### src/rtl/hamd_pkg.sv
// Shared definitions for the two-requester Hamming decode arbiter:
// source tags, counter width and the syndrome helper.
package hamd_pkg;

  typedef enum logic {
    SRC_A = 1'b0,
    SRC_B = 1'b1
  } src_t;

  localparam int CNT_W  = 8;
  localparam int MAX_CW = 16;

  // Codeword is right-aligned in 'code': bit cw-1 is position 1, bit 0 is position cw.
  function automatic logic [3:0] syndrome(input logic [MAX_CW-1:0] code, input int cw);
    logic [3:0] s;
    s = '0;
    for (int p = 1; p < MAX_CW; p++) begin
      if (p <= cw) begin
        if (code[4'(cw - p)]) s = s ^ 4'(p);
      end
    end
    return s;
  endfunction

endpackage

### src/rtl/hamd_if.sv
// Bundle of the requester, output and statistics signals of hamd_arbiter.
interface hamd_if import hamd_pkg::*; #(
  parameter int IP_BIT = 8
);
  // Every channel is valid/ready: a word moves on a rising edge where both are 1;
  // a producer holds valid and its payload steady until that edge.
  logic              in_valid_a;
  logic [IP_BIT+3:0] in_code_a;
  logic              in_ready_a;
  logic              in_valid_b;
  logic [IP_BIT+3:0] in_code_b;
  logic              in_ready_b;
  logic              out_valid;
  logic [IP_BIT-1:0] out_data;
  logic              out_src;
  logic              out_ready;
  logic [CNT_W-1:0]  err_cnt_a;
  logic [CNT_W-1:0]  err_cnt_b;

  modport slave (
    input  in_valid_a, in_code_a, in_valid_b, in_code_b, out_ready,
    output in_ready_a, in_ready_b, out_valid, out_data, out_src, err_cnt_a, err_cnt_b
  );

  modport master (
    output in_valid_a, in_code_a, in_valid_b, in_code_b, out_ready,
    input  in_ready_a, in_ready_b, out_valid, out_data, out_src, err_cnt_a, err_cnt_b
  );
endinterface

### src/rtl/hamd_arbiter_hamming.sv
// Combinational single-error-correcting Hamming decoder (the shared HAMMING_IP).
// Output packing is {pos3, pos5..7, pos9..IP_BIT+4}.
module hamming_ip import hamd_pkg::*; #(
  parameter int IP_BIT = 8
) (
  input  logic [IP_BIT+3:0] code,
  output logic [IP_BIT-1:0] data
);
  localparam int CW = IP_BIT + 4;

  logic [3:0]    syn;
  logic [CW-1:0] fixed;

  always_comb begin
    syn   = syndrome(MAX_CW'(code), CW);
    fixed = code;
    // Syndromes beyond the codeword length match no position and leave it untouched.
    for (int p = 1; p <= CW; p++) begin
      if (syn == 4'(p)) fixed[4'(CW - p)] = ~code[4'(CW - p)];
    end
    data = '0;
    for (int p = 1; p <= CW; p++) begin
      if ((p & (p - 1)) != 0) data = {data[IP_BIT-2:0], fixed[4'(CW - p)]};
    end
  end
endmodule

### src/rtl/hamd_arbiter.sv
// Round-robin arbiter feeding two codeword sources through a 2-stage decode pipeline.
// Define HAMD_ERR_STAT_EN to build the per-source corrected-error counters.
module hamd_arbiter import hamd_pkg::*; #(
  parameter int IP_BIT = 8
) (
  input logic   clk,
  input logic   rst,
  hamd_if.slave bus
);
  localparam int CW = IP_BIT + 4;

  logic              adv0;
  logic              adv1;
  logic              grant_a;
  logic              grant_b;
  logic              s0_valid;
  logic [CW-1:0]     s0_code;
  src_t              s0_src;
  src_t              last_grant;
  logic [IP_BIT-1:0] dec_data;

  always_comb begin
    adv1    = !bus.out_valid || bus.out_ready;
    adv0    = !s0_valid || adv1;
    grant_a = bus.in_valid_a && (!bus.in_valid_b || last_grant == SRC_B);
    grant_b = bus.in_valid_b && (!bus.in_valid_a || last_grant == SRC_A);
    bus.in_ready_a = !rst && adv0 && grant_a;
    bus.in_ready_b = !rst && adv0 && grant_b;
  end

  // S0: accepted codeword; a cycle with no grant loads a bubble.
  always_ff @(posedge clk or posedge rst) begin
    if (rst) begin
      s0_valid   <= 1'b0;
      s0_code    <= '0;
      s0_src     <= SRC_A;
      last_grant <= SRC_B;
    end else if (adv0) begin
      s0_valid <= bus.in_ready_a || bus.in_ready_b;
      if (bus.in_ready_a || bus.in_ready_b) begin
        s0_code    <= bus.in_ready_a ? bus.in_code_a : bus.in_code_b;
        s0_src     <= bus.in_ready_a ? SRC_A : SRC_B;
        last_grant <= bus.in_ready_a ? SRC_A : SRC_B;
      end
    end
  end

  hamming_ip #(.IP_BIT(IP_BIT)) u_dec (
    .code (s0_code),
    .data (dec_data)
  );

  // S1: output register, frozen while the consumer stalls.
  always_ff @(posedge clk or posedge rst) begin
    if (rst) begin
      bus.out_valid <= 1'b0;
      bus.out_data  <= '0;
      bus.out_src   <= 1'b0;
    end else if (adv1) begin
      bus.out_valid <= s0_valid;
      if (s0_valid) begin
        bus.out_data <= dec_data;
        bus.out_src  <= s0_src;
      end
    end
  end

`ifdef HAMD_ERR_STAT_EN
  localparam logic [CNT_W-1:0] CNT_MAX = '1;

  logic [3:0]       stat_syn;
  logic             move_err;
  logic [CNT_W-1:0] cnt_a;
  logic [CNT_W-1:0] cnt_b;

  always_comb begin
    stat_syn = syndrome(MAX_CW'(s0_code), CW);
    move_err = adv1 && s0_valid && (stat_syn != 4'd0);
  end

  always_ff @(posedge clk or posedge rst) begin
    if (rst) begin
      cnt_a <= '0;
      cnt_b <= '0;
    end else if (move_err) begin
      if (s0_src == SRC_A && cnt_a != CNT_MAX) cnt_a <= cnt_a + CNT_W'(1);
      if (s0_src == SRC_B && cnt_b != CNT_MAX) cnt_b <= cnt_b + CNT_W'(1);
    end
  end

  assign bus.err_cnt_a = cnt_a;
  assign bus.err_cnt_b = cnt_b;
`else
  assign bus.err_cnt_a = '0;
  assign bus.err_cnt_b = '0;
`endif

endmodule

### src/flat_wrapper.sv
// flat-port wrapper written by rule: the top's interface ports become plain ports
module hamd_arbiter_flat import hamd_pkg::*;
#(
  parameter int IP_BIT = 8
)
  (clk, rst, bus_in_valid_a, bus_in_code_a, bus_in_valid_b, bus_in_code_b, bus_out_ready, bus_in_ready_a, bus_in_ready_b, bus_out_valid, bus_out_data, bus_out_src, bus_err_cnt_a, bus_err_cnt_b);
  hamd_if #(.IP_BIT(IP_BIT)) bus_i ();
  input logic clk;
  input logic rst;
  input wire logic [$bits(bus_i.in_valid_a)-1:0] bus_in_valid_a;
  input wire logic [$bits(bus_i.in_code_a)-1:0] bus_in_code_a;
  input wire logic [$bits(bus_i.in_valid_b)-1:0] bus_in_valid_b;
  input wire logic [$bits(bus_i.in_code_b)-1:0] bus_in_code_b;
  input wire logic [$bits(bus_i.out_ready)-1:0] bus_out_ready;
  output wire logic [$bits(bus_i.in_ready_a)-1:0] bus_in_ready_a;
  output wire logic [$bits(bus_i.in_ready_b)-1:0] bus_in_ready_b;
  output wire logic [$bits(bus_i.out_valid)-1:0] bus_out_valid;
  output wire logic [$bits(bus_i.out_data)-1:0] bus_out_data;
  output wire logic [$bits(bus_i.out_src)-1:0] bus_out_src;
  output wire logic [$bits(bus_i.err_cnt_a)-1:0] bus_err_cnt_a;
  output wire logic [$bits(bus_i.err_cnt_b)-1:0] bus_err_cnt_b;
  assign bus_i.in_valid_a = bus_in_valid_a;
  assign bus_i.in_code_a = bus_in_code_a;
  assign bus_i.in_valid_b = bus_in_valid_b;
  assign bus_i.in_code_b = bus_in_code_b;
  assign bus_i.out_ready = bus_out_ready;
  assign bus_in_ready_a = bus_i.in_ready_a;
  assign bus_in_ready_b = bus_i.in_ready_b;
  assign bus_out_valid = bus_i.out_valid;
  assign bus_out_data = bus_i.out_data;
  assign bus_out_src = bus_i.out_src;
  assign bus_err_cnt_a = bus_i.err_cnt_a;
  assign bus_err_cnt_b = bus_i.err_cnt_b;
  hamd_arbiter #(.IP_BIT(IP_BIT)) u_core (.clk(clk), .rst(rst), .bus(bus_i));
endmodule
### config.mk
export PLATFORM = asap7
export DESIGN_NAME = hamd_arbiter_flat
export DESIGN_NICKNAME = d
export VERILOG_FILES = /design/src/rtl/hamd_pkg.sv /design/src/rtl/hamd_if.sv /design/src/rtl/hamd_arbiter_hamming.sv /design/src/rtl/hamd_arbiter.sv /design/src/flat_wrapper.sv
export SDC_FILE = /design/constraint.sdc
export NUM_CORES = 1
export LEC_CHECK = 0
export BUFFER_PORTS_ARGS = -buffer_cell BUFx2_ASAP7_75t_R
export CAP_MARGIN = 20
export CORE_MARGIN = 2
export CORE_UTILIZATION = 45
export CORNER = BC
export CTS_CLUSTER_SIZE = 30
export DETAILED_ROUTE_END_ITERATION = 8
export GPL_ROUTABILITY_DRIVEN = 0
export GPL_TIMING_DRIVEN = 1
export HOLD_SLACK_MARGIN = 2.0
export PLACE_DENSITY = 0.8
export SKIP_LAST_GASP = 1
export SYNTH_ARGS = -nofsm -noshare
export SYNTH_HDL_FRONTEND = slang
export SYNTH_SLANG_ARGS = --single-unit
### constraint.sdc
# times in ps, capacitances in fF
create_clock -name clk -period 230 [get_ports clk]
set_input_delay 23 -clock clk [delete_from_list [all_inputs] [get_ports clk]]
set_output_delay 23 -clock clk [all_outputs]
set_load 1 [all_outputs]
Word level (Yosys, flattened, before mapping)
Cells that the tools add are included.

Register bits after elaboration: 20. Output and inout port bits: 28.

Bitwise operators: 15. Muxes and demuxes: 17. Equal/unequal tests: 7. Reductions and logical operators: 17.

Operator list (number): 2-to-1 mux 4 bit (5); == test 4 bit, second input constant (4); == test 4 x 3 -> 1 bit, second input constant (3); 2-to-1 mux 3 bit (3); 2-to-1 mux 1 bit (8); 2-to-1 mux 8 bit (1); inverter 1 bit (8); inverter 2 bit (4); inverter 3 bit (2); logical AND 1 bit (5); zero test 1 bit (5); logical OR 1 bit (5); AND reduction 2 bit (2); inverter 1 bit, first input constant (1).

Depth between registers and ports, before layout
Gate-level depths: netlist (run 1).

Depth in word-level cells: 16. Depth in mapped cells: 6. Depth with buffers taken out: 5.

By module
Synthesis (run 1) repeated with hierarchy kept, for this count alone.

Cell total of the unflattened synthesis: 176. Area total of the unflattened synthesis: 25.413 sq um.

By module, submodules not included: hamd_arbiter (cells an instance 133, instances 1, seq. area each 9.477 sq um, area each 19.902 sq um); hamming_ip (cells an instance 43, instances 1, seq. area each 0.000 sq um, area each 5.511 sq um).

Worst setup path before layout (run 1)
No wires, ideal clock.

Path kind: reg-to-reg. From: register u_core.s0_code[3]. To: register, netlist name u_core.bus.out_data[6]. Required time: 214.6 ps. Period minus slack after synthesis: 183.7 ps. Buffers on the path: 0. Setup slack: 46.3 ps. Data arrival time: 168.4 ps. Setup time: 15.4 ps. Stages on the path, launching flop included: 6. Path through: DFFASRHQNx1 -> XNOR2x2 -> XNOR2x1 -> XNOR2x1 -> AND5x1 -> AOI211x1.

Word-level cells in the longest chain between the ends: 9.

Ends and longest elaborated chain: from (decl) (line hamd_arbiter.sv:17) `logic [CW-1:0] s0_code;`; from (signal assigned) (line hamd_arbiter.sv:41) `s0_code <= bus.in_ready_a ? bus.in_code_a : bus.in_code_b;`; 2-to-1 mux 4 bit (*) (line hamd_pkg.sv:19) `if (code[4'(cw - p)]) s = s ^ 4'(p);`; inverter 2 bit (no line); 2-to-1 mux 4 bit (*) (line hamd_pkg.sv:19); inverter 3 bit (no line); 2-to-1 mux 4 bit (*) (line hamd_pkg.sv:19); inverter 2 bit (no line); 2-to-1 mux 4 bit (*) (line hamd_pkg.sv:19); == test 4 x 3 -> 1 bit (*) (line hamd_arbiter_hamming.sv:19) `if (syn == 4'(p)) fixed[4'(CW - p)] = ~code[4'(CW - p)];`; 2-to-1 mux 1 bit (*) (line hamd_arbiter_hamming.sv:19).

Mark *: on every way between the ends. The rest lies on a longest branch, timed or not. A chain may end at the register's enable or synchronous reset.

Worst setup path after layout (run 1)
From: register, netlist name u_core.bus.out_valid. To: output port bus_in_ready_b.

Word-level cells in the longest chain between the ends: 5.

Ends and longest elaborated chain: zero test 1 bit (line hamd_arbiter.sv:23) `adv1 = !bus.out_valid || bus.out_ready;`; logical OR 1 bit (line hamd_arbiter.sv:23); logical OR 1 bit (line hamd_arbiter.sv:24) `adv0 = !s0_valid || adv1;`; logical AND 1 bit (2 in a row) (line hamd_arbiter.sv:28) `bus.in_ready_b = !rst && adv0 && grant_b;`; to (decl) (line flat_wrapper.sv:16) `output wire logic [$bits(bus_i.in_ready_b)-1:0] bus_in_ready_b;`.

No other way between the ends.

==> metrics.md, run 1 <==
| Metric | Value |
|---|---|
| DRC viols | `0` |
| DR vias/cell | `5.67` |
| Outcome | `finished, final reports clean` |
| Clock-pin slew on the worst setup and hold paths | `24 ps` |
| Max VDD drop | `5.70 mV` |
| Fill cells | `265` |
| Int Pwr | `402 uW` |
| Setup-violating endpoint count in the final report | `0` |
| Layout area overhead | `22.3%` |
| H-tree levels | `1` |
| Vias | `1502` |
| Port Buffer Count | `31` |
| Crit path max fanout | `12` |
| Unrepaired setup endpoints after global routing | `no` |
| Leakage | `12.1 nW` |
| Minimum clock period | `220 ps` |
| CTS Buf Count | `3` |
| Die W | `10.9 um` |
| CTS sink cnt | `20` |
| Synth cell types | `28` |
| Worst path required time | `207 ps` |
| Worst-case clock skew | `3.29 ps` |
| Worst slew pin tran | `54.8 ps` |
| N_diodes | `0` |
| Comb pwr share | `59.1%` |
| WL final | `398 um` |
| Switching share of power | `42.2%` |
| Tightest Hold Check Type | `in -> reg` |
| DRT iter0 DRCs | `7` |
| Post-synthesis sequential area ratio | `35.2%` |
| Initial Util | `46.6%` |
| Vias in the first global route | `1344` |
| Switching Power | `293 uW` |
| Clock share of power | `8.3%` |
| CTS tree | `built` |
| Crit path capture type | `output port` |
| Chip height | `10.9 um` |
| Wire per inst | `1.50 um` |
| Max-slew headroom | `82.9%` |
| Area taken by multi-input logic gates | `11.1 um^2` |
| Number of top-level pins | `57` |
| Die ar. | `119 um^2` |
| Slew Viols, Final | `0` |
| Critical path class | `reg -> out` |
| Residual overflow from global routing | `0` |
| Setup_tns | `0 ps` |
| Register area | `7.58 um^2` |
| Total power draw | `695 uW` |
| Final Hold Fails | `0` |
| Critical path launch point type | `flip-flop` |
| First-pass GRT wire length | `635 um` |
| Ys Warns | `1` |
| Drt first pass iters | `3` |
| Mapped cell area | `21.6 um^2` |
| Row count | `25` |
| Share of cells above drive strength 1 | `34.9%` |
| Nets | `246` |
| Core footprint | `46.3 um^2` |
| Global router's overall resource usage | `3.97%` |
| Period utilisation layout | `95.6%` |
| Clock Path Buffers | `2` |
| CTS root buf | `BUFx2` |
| CP Data Arrival Time | `197 ps` |
| DP HPWL | `334 um` |
| Syn_area_per_cell | `0.140 um^2` |
| Reg power frac | `32.6%` |
| Cells after Synth | `154` |
| Post-route ant nets | `0` |
| Post-synthesis sequential element count | `20` |
| Pin count of the biggest net entering global routing | `23` |
| Clock Latency Late Sink | `35 ps` |
| Power density cells | `26300 nW/um^2` |
| Max Cap Viol | `0` |
| Fmax | `4550 MHz` |
==> metal layers <==
| layer | part of all wire, % | wire length [um] | up-vias | GRT usage [%] |
|---|---|---|---|---|
| M7 | 0 | 0 | - | 0 |
| M3 | 48 | 193 | 92 | 8.17 |
| M1 | - | - | 593 | - |
| M2 | 35 | 141 | 788 | 7.48 |
| M5 | 5.8 | 23 | 0 | 1.70 |
| M4 | 10 | 40 | 29 | 1.98 |
| M6 | 0 | 0 | 0 | 0 |
==> state kept, by name (all words and copies together) (netlist names) <==
signal and flops:
u_core.s0_src 1, u_core.bus.out_data 7, u_core.bus.out_src 1, u_core.s0_valid 1, u_core.last_grant 1, u_core.bus.out_valid 1
u_core.s0_code 8
==> through the flow <==
step	instances	hold slack [ps]	instance area (um^2)	setup WS, ps	utilization, %
floorplan	189	18.7	23.1	46.3	-
global placement	248	33.4	25.1	35.2	54.2
detailed placement	248	34.2	25.1	34.2	54.2
CTS	261	2.05	26.1	9.98	56.3
global route	265	2.23	26.4	2.32	57.0
finish	265	2.90	26.4	10.1	57.0
==> layout make-up <==
type,instances,area share (%)
multi-input combinational,87,42.0
sequential,20,28.7
timing repair buffer,48,13.4
tie,37,6.14
tap,50,5.53
inverter,20,3.37
clock buffer,3,0.829
==> final timing paths <==
path	startpoint	end	slack, ps	cells past startpoint
setup / recovery	u_core.bus.out_valid	bus_in_ready_b	10	5
hold / removal	bus_in_code_a[2]	u_core.s0_code[2]	3	3
setup reg to reg	u_core.s0_code[1]	u_core.bus.out_data[3]	32	5
hold reg to reg	u_core.bus.out_data[0]	u_core.bus.out_data[0]	39	1
max in group asynchronous	rst	u_core.last_grant	195	3
min in group asynchronous	rst	u_core.s0_code[7]	7	3
==> layout by cell type, fill, tap and decap left out, types with 2 or more instances in the layout <==
master,count
BUFx2,48
DFFASRHQNx1,20
TIEHIx1,20
INVx1,19
TIELOx1,17
AND2x2,9
AND3x1,8
OAI22x1,8
AO221x1,7
AOI22x1,7
XNOR2x1,6
AND5x1,6
AOI211x1,6
XNOR2x2,5
NAND2x1,4
OAI21x1,4
XOR2x2,3
AO21x1,3
BUFx3,3
OA21x2,2
OR2x2,2
NOR2x1,2
==> power groups by stage <==
stage                     Combinational (mW)  Sequential (mW)  Clock [mW]
after floorplan                        0.361            0.220           0
after global placement                 0.405            0.231           0
after detailed placement               0.408            0.231           0
after CTS                              0.414            0.227      0.0579
after global routing                   0.434            0.230      0.0619
final                                  0.411            0.226      0.0580
==> cells by family (layout without fill, tap and decap cells) <==
| kind of cell | count (synthesis) | count (layout) | share of synthesized area [%] |
|---|---|---|---|
| xor gates and xnor gates | 14 | 14 | 10.8 |
| and+or+nand+nor | 35 | 35 | 15.6 |
| DFF | 20 | 20 | 35.2 |
| other | 2 | 37 | 0.406 |
| AOI/OAI and AO/OA | 38 | 38 | 24.6 |
| buffers and inverters | 45 | 71 | 13.4 |
==> Yosys cell counts <==
| library cell | number | area [um^2] |
|---|---|---|
| AO21x1 | 3 | 0.262 |
| NAND2x1 | 4 | 0.350 |
| TIELOx1 | 1 | 0.0437 |
| BUFx2 | 21 | 1.53 |
| TIEHIx1 | 1 | 0.0437 |
| INVx1 | 19 | 0.831 |
| XNOR2x2 | 5 | 0.802 |
| AOI21x1 | 1 | 0.117 |
| AND2x2 | 10 | 0.875 |
| NOR2x1 | 2 | 0.175 |
| AO221x1 | 7 | 1.02 |
| BUFx6f | 2 | 0.292 |
| XNOR2x1 | 6 | 1.05 |
| AND3x1 | 8 | 0.700 |
| OAI22x1 | 8 | 1.17 |
| XOR2x2 | 3 | 0.481 |
| NOR2x2 | 1 | 0.146 |
| OA21x2 | 2 | 0.204 |
| INVx2 | 1 | 0.0583 |
| OAI21x1 | 4 | 0.467 |
| BUFx3 | 2 | 0.175 |
| DFFASRHQNx1 | 20 | 7.58 |
| AND5x1 | 6 | 0.700 |
| AOI211x1 | 6 | 1.05 |
| NOR3x1 | 1 | 0.160 |
| OR2x2 | 2 | 0.175 |
| AOI22x1 | 7 | 1.02 |
| OR3x1 | 1 | 0.0875 |
==> repair_timing <==
item	4_1_cts	5_1_grt
gates resized for setup	1	0
hold buffers	10	4
setup buffers	0	0
hold endpoints to repair	8	4
endpoints found under the setup margin	1	0
==> critical path: stages (launching register included) <==
cell and delay, ps:
DFFASRHQNx1 54, OR3x1 31, AND2x4 24, AND3x1 26, NOR2x2 10, BUFx2 15
Note: power is estimated with default switching activity, not from simulation.
==> inputs of run 2 (changes only) <==
MAX_ROUTING_LAYER = M5   (was unset)
==> metrics.md, run 2 (synthesis results as in run 1) <==
| Metric | Value |
|---|---|
| Outcome | `finished, final reports clean` |
| DR WL M4 | `37 um (-7.5%)` |
| First-pass GRT wire length | `654 um (+3.0%)` |
| Vias | `1512 (+0.67%)` |
| Die ar. | `119 um^2 (unchanged)` |
| Pin count of the biggest net entering global routing | `23 (unchanged)` |
| Critical path's slowest cell | `DFFASRHQNx1` |
| Nets | `244 (-0.81%)` |
| Power density cells | `26600 nW/um^2 (+0.91%)` |
| Unrepaired setup endpoints after global routing | `no` |
| CP Cell Sequence | `OR3x1, AND2x4, AND3x1, NOR2x2, BUFx2` |
| Initial Util | `46.6% (unchanged)` |
| CP Data Arrival Time | `197 ps (about the same)` |
| Biggest regs | `u_core.s0_code x8, u_core.bus.out_data x7` |
| Critical path class | `reg -> out` |
| N_diodes | `0 (unchanged)` |
| Core footprint | `46.3 um^2 (unchanged)` |
| Setup_tns | `0 ps (unchanged)` |
| Port Buffer Count | `31 (unchanged)` |
| Fill cells | `255 (-3.8%)` |
| Number of top-level pins | `57 (unchanged)` |
| Crit path max fanout | `12 (unchanged)` |
| Grt M3 use | `8.45% (+0.28 points)` |
| H-tree levels | `1 (unchanged)` |
| Setup-violating endpoint count in the final report | `0 (unchanged)` |
| Most frequent cells in the layout | `BUFx2, DFFASRHQNx1, TIEHIx1` |
| Worst-case clock skew | `3.48 ps (+0.193 ps)` |
| Row count | `25 (unchanged)` |
| Crit path capture type | `output port` |
| DRT iter0 DRCs | `62 (+55)` |
| Tightest Hold Check Type | `in -> reg` |
| Vias in the first global route | `1430 (+6.4%)` |
| Layout area overhead | `21.6%` |
| Fmax | `4550 MHz (about the same)` |
| WL final | `410 um (+3.0%)` |
| Busiest grt layer | `M3` |
| Chip height | `10.9 um (unchanged)` |
| Max Cap Viol | `0 (unchanged)` |
| Slowest stage delay, CP | `53 ps (about the same)` |
| DR WL M3 | `201 um (+4.1%)` |
| Global router's overall resource usage | `5.37% (+1.4 points)` |
| CTS tree | `built` |
| Wire per inst | `1.56 um (+3.8%)` |
| Register name with the most flops | `u_core.s0_code` |
| Register area | `7.58 um^2 (unchanged)` |
| CTS Buf Count | `3 (unchanged)` |
| Die W | `10.9 um (unchanged)` |
| Clock Latency Late Sink | `34 ps (about the same)` |
| Residual overflow from global routing | `0 (unchanged)` |
| Reg power frac | `32.4% (-0.2 points)` |
| DR vias/cell | `5.75 (+1.4%)` |
| Global routing usage on M2 | `7.75% (+0.26 points)` |
| Clock share of power | `8.1% (-0.2 points)` |
| Max-slew headroom | `82.0% (-0.83 points)` |
| DP HPWL | `341 um (+2.0%)` |
| Final Hold Fails | `0 (unchanged)` |
| Clock-pin slew on the worst setup and hold paths | `25 ps (+2 ps)` |
| CTS sink cnt | `20 (unchanged)` |
| Slew Viols, Final | `0 (unchanged)` |
| Switching share of power | `42.4% (+0.17 points)` |
| Share of cells above drive strength 1 | `34.3% (-0.61 points)` |
| Place WS | `33.9 ps (-0.281 ps)` |
| Post-route core utilization | `56.7% (-0.32 points)` |
| Switching Power | `295 uW (+0.75%)` |
| Minimum clock period | `220 ps (-0.0861 ps)` |
| Max VDD drop | `6.08 mV (+6.7%)` |
| Period utilisation layout | `95.6% (about the same)` |
| Worst path required time | `207 ps (about the same)` |
| Clock Path Buffers | `2 (unchanged)` |
| Post-CTS Setup Inserts | `0 (unchanged)` |
| Drt first pass iters | `3 (unchanged)` |
| Comb pwr share | `59.5% (+0.4 points)` |
| M4 usage | `1.85% (-0.13 points)` |
| CTS root buf | `BUFx2` |
| PnR worst setup slack | `10.2 ps (+0.0861 ps)` |
| Total power draw | `697 uW (+0.35%)` |
| Most common cell after layout, fill and taps aside | `BUFx2` |
| Area taken by multi-input logic gates | `11.1 um^2 (unchanged)` |
| M2 Wirelength | `140 um (-0.71%)` |
| Leakage | `12.0 nW (-0.74%)` |
| Worst slew pin tran | `57.5 ps (+2.64 ps)` |
| Flip-flop count of the largest register after layout | `8 (unchanged)` |
| DRC viols | `0 (unchanged)` |
| Int Pwr | `402 uW (about the same)` |
| Post-route ant nets | `0 (unchanged)` |
| Critical path launch point type | `flip-flop` |
==> run 2: layout make-up <==
cell class | instances | area share, %
multi-input combinational | 87 | 42.2
sequential | 20 | 28.9
timing repair buffer | 46 | 13.0
inverter | 20 | 3.39
clock buffer | 3 | 0.834
tap | 50 | 5.56
tie | 37 | 6.17
==> run 2: repair_timing <==
action,4_1_cts,5_1_grt
hold buffers,9,3
setup endpoints to repair,1,0
resized for setup,1,0
hold endpoints to repair,6,2
==> run 2: through the flow <==
stage / area, um^2 / cells / hold WS (ps)
final: 26.2 / 263 / 2.16
after global routing: 26.2 / 263 / 2.02
after CTS: 26.0 / 260 / 2.11
after detailed placement: 25.1 / 248 / 33.7
after global placement: 25.1 / 248 / 33.4
after floorplan: 23.1 / 189 / 18.7
==> run 2: power by group through the flow <==
| stage | Clock [mW] | Combinational [mW] | Sequential [mW] |
|---|---|---|---|
| 3_5_place_dp | 0 | 0.409 | 0.231 |
| 2_1_floorplan | 0 | 0.361 | 0.220 |
| 4_1_cts | 0.0572 | 0.415 | 0.227 |
| 6_report | 0.0564 | 0.415 | 0.226 |
| 5_1_grt | 0.0611 | 0.436 | 0.230 |
| 3_3_place_gp | 0 | 0.405 | 0.231 |
==> run 2: path summary, 6_finish.rpt <==
kind / startpoint / endpoint / slack (ps) / cells past startpoint
min in group asynchronous: rst / u_core.s0_code[0] / 9 / 3
worst min register to register: u_core.bus.out_data[0] / u_core.bus.out_data[0] / 39 / 1
worst min-delay path: bus_in_code_a[0] / u_core.s0_code[0] / 2 / 3
max in group asynchronous: rst / u_core.last_grant / 193 / 3
worst max register to register: u_core.s0_code[1] / u_core.bus.out_data[3] / 31 / 5
worst max-delay path: u_core.bus.out_valid / bus_in_ready_b / 10 / 5
==> run 2: routing by layer <==
layer / vias up / share of wire, %
M5: 0 / 7.6
M2: 813 / 34
M3: 78 / 49
M7: - / 0
M4: 30 / 9.0
M6: 0 / 0
M1: 591 / -
==> run 2: worst max-delay path, delay by kind of cell, from the launching register on <==
kind | cells | cell delay (ps)
buffers and inverters | 1 | 15
AND/OR/NAND/NOR | 4 | 92
flip-flops | 1 | 53
==> inputs of run 3 (changes only) <==
--- a/constraint.sdc
+++ b/constraint.sdc
@@ -4,2 +4,2 @@
 set_output_delay 23 -clock clk [all_outputs]
-set_load 1 [all_outputs]
+set_load 2 [all_outputs]
==> metrics.md, run 3 (synthesis results as in run 1) <==
| Metric | Value |
|---|---|
| Final Hold Fails | `0 (unchanged)` |
| Clock share of power | `7.9% (-0.2 points)` |
| FF-to-FF End | `u_core.bus.out_data[3]` |
| Fmax | `4670 MHz (+2.7%)` |
| Critical path's slowest cell | `DFFASRHQNx1` |
| DR vias/cell | `5.71 (-0.60%)` |
| Nets | `240 (-1.6%)` |
| Switching Power | `305 uW (+3.4%)` |
| Wire per inst | `1.50 um (-3.9%)` |
| Unrepaired setup endpoints after global routing | `no` |
| Comb pwr share | `60.0% (+0.5 points)` |
| Finished Cell Area | `25.9 um^2 (-1.3%)` |
| First-pass GRT wire length | `616 um (-5.8%)` |
| Die ar. | `119 um^2 (unchanged)` |
| Post-route ant nets | `0 (unchanged)` |
| Worst Hold Launch | `bus_in_code_b[4]` |
| CTS root buf | `BUFx2` |
| WL final | `388 um (-5.4%)` |
| Register name with the most flops | `u_core.s0_code` |
| Register area | `7.58 um^2 (unchanged)` |
| Period utilisation layout | `93.1% (-2.5 points)` |
| CTS Buf Count | `3 (unchanged)` |
| Crit path capture type | `output port` |
| Global router's overall resource usage | `5.04% (-0.33 points)` |
| Critical path class | `reg -> out` |
| Flip-flop count of the largest register after layout | `8 (unchanged)` |
| Tightest Hold Check Type | `in -> reg` |
| Max-slew headroom | `82.7% (+0.62 points)` |
| M4 usage | `1.88% (+0.033 points)` |
| Leakage | `11.7 nW (-2.1%)` |
| Initial Util | `46.6% (unchanged)` |
| CTS sink cnt | `20 (unchanged)` |
| Layout area overhead | `20.1%` |
| Worst slew pin tran | `55.5 ps (-1.98 ps)` |
| Max VDD drop | `5.72 mV (-5.9%)` |
| Int Pwr | `399 uW (-0.67%)` |
| Setup_tns | `0 ps (unchanged)` |
| Worst path required time | `207 ps (about the same)` |
| Row count | `25 (unchanged)` |
| Switching share of power | `43.3% (+0.98 points)` |
| Worst-case clock skew | `3.63 ps (+0.151 ps)` |
| Setup-violating endpoint count in the final report | `0 (unchanged)` |
| Vias | `1480 (-2.1%)` |
| Reg power frac | `32.1% (-0.3 points)` |
| DRC viols | `0 (unchanged)` |
| Hold path depth | `3 (unchanged)` |
| Hold Path End | `u_core.s0_code[4]` |
| Residual overflow from global routing | `0 (unchanged)` |
| Fill cells | `264 (+3.5%)` |
| CTS tree | `built` |
| Vias in the first global route | `1366 (-4.5%)` |
| Global routing usage on M2 | `7.52% (-0.23 points)` |
| Grt M3 use | `7.71% (-0.73 points)` |
| Outcome | `finished, final reports clean` |
| Area taken by multi-input logic gates | `11.0 um^2 (-0.53%)` |
| CP Data Arrival Time | `191 ps (-6 ps)` |
| Slack of the worst reg-to-reg path | `33 ps (about the same)` |
| Cells on worst reg2reg path | `5 (unchanged)` |
| Pin count of the biggest net entering global routing | `23 (unchanged)` |
| Port Buffer Count | `31 (unchanged)` |
| Max Cap Viol | `0 (unchanged)` |
| Core footprint | `46.3 um^2 (unchanged)` |
| Biggest regs | `u_core.s0_code x8, u_core.bus.out_data x7` |
| Placed cell areas | `25.2 um^2 (+0.35%)` |
| DRT iter0 DRCs | `16 (-74%)` |
| Die W | `10.9 um (unchanged)` |
| Most common cell after layout, fill and taps aside | `BUFx2` |
| Most frequent cells in the layout | `BUFx2, DFFASRHQNx1, TIEHIx1` |
| Power density cells | `27200 nW/um^2 (+2.4%)` |
| Clock Latency Late Sink | `34 ps (about the same)` |
| Crit path max fanout | `5 (-7)` |
| Slew Viols, Final | `0 (unchanged)` |
| Worst r2r src | `u_core.s0_code[1]` |
| DP HPWL | `338 um (-0.82%)` |
| CP Cell Sequence | `OR3x1, AND2x2, AND3x1, NOR2x2, BUFx2` |
| N_diodes | `0 (unchanged)` |
| Slowest stage delay, CP | `54 ps (about the same)` |
| Clock Path Buffers | `2 (unchanged)` |
| Drt first pass iters | `2 (-1)` |
| Busiest grt layer | `M3` |
| Critical path launch point type | `flip-flop` |
| Total power draw | `705 uW (+1.0%)` |
| Post_cts resized | `0 (-1)` |
| Number of top-level pins | `57 (unchanged)` |
| Minimum clock period | `214 ps (-5.74 ps)` |
| Clock-pin slew on the worst setup and hold paths | `25 ps (about the same)` |
| Share of cells above drive strength 1 | `33.0% (-1.3 points)` |
| Chip height | `10.9 um (unchanged)` |
| H-tree levels | `1 (unchanged)` |
[run 3: changes by cell type in the layout (fill, tap and decap cells not counted), sizes merged]
cell,change
BUF,-4
[run 3: routing by layer]
metal | share of wire (%) | vias up | wire (um)
M6 | 0 | 0 | 0
M1 | - | 580 | -
M7 | 0 | - | 0
M5 | 7.5 | 0 | 29
M3 | 46 | 85 | 178
M4 | 10 | 29 | 40
M2 | 36 | 786 | 139
[run 3: layout make-up]
class	count	area share (%)
clock buffers	3	0.845
inverters	20	3.43
multi-input cells	87	42.5
flip-flops and latches	20	29.3
well taps	50	5.63
tie cells	37	6.25
repair buffers	42	12.0
[run 3: worst max-delay path by stage]
stage                                  end  slack, ps                  from
floorplan           u_core.bus.out_data[6]         46     u_core.s0_code[3]
global placement    u_core.bus.out_data[3]         36     u_core.s0_code[1]
detailed placement  u_core.bus.out_data[3]         34     u_core.s0_code[1]
CTS                         bus_in_ready_b         15  u_core.bus.out_valid
global route                bus_in_ready_b         10  u_core.bus.out_valid
finish                      bus_in_ready_b         16  u_core.bus.out_valid
[run 3: worst max-delay path, delay by kind of cell (launching register included)]
kind,cells,cell delay [ps]
flops,1,54
simple gates,4,86
buf+inv,1,16
[run 3: metrics by stage]
| step | hold WS (ps) | instances | util, % | setup WS, ps |
|---|---|---|---|---|
| after floorplan | 18.7 | 189 | - | 46.3 |
| after global placement | 33.3 | 249 | 54.4 | 35.9 |
| after detailed placement | 33.8 | 249 | 54.4 | 34.0 |
| after CTS | 2.07 | 257 | 55.6 | 15.5 |
| after global routing | 2.15 | 259 | 55.9 | 9.74 |
| final | 1.47 | 259 | 55.9 | 15.9 |
[run 3: repair_timing]
item,4_1_cts,5_1_grt
endpoints found under the hold margin,5,2
setup buffers,0,0
hold buffers,5,2
[run 3: power by group through the flow]
| stage | combinational [mW] | clock (mW) | sequential (mW) |
|---|---|---|---|
| after floorplan | 0.374 | 0 | 0.220 |
| after global placement | 0.419 | 0 | 0.231 |
| after detailed placement | 0.423 | 0 | 0.231 |
| after CTS | 0.425 | 0.0571 | 0.227 |
| after global routing | 0.444 | 0.0601 | 0.230 |
| final | 0.423 | 0.0560 | 0.226 |
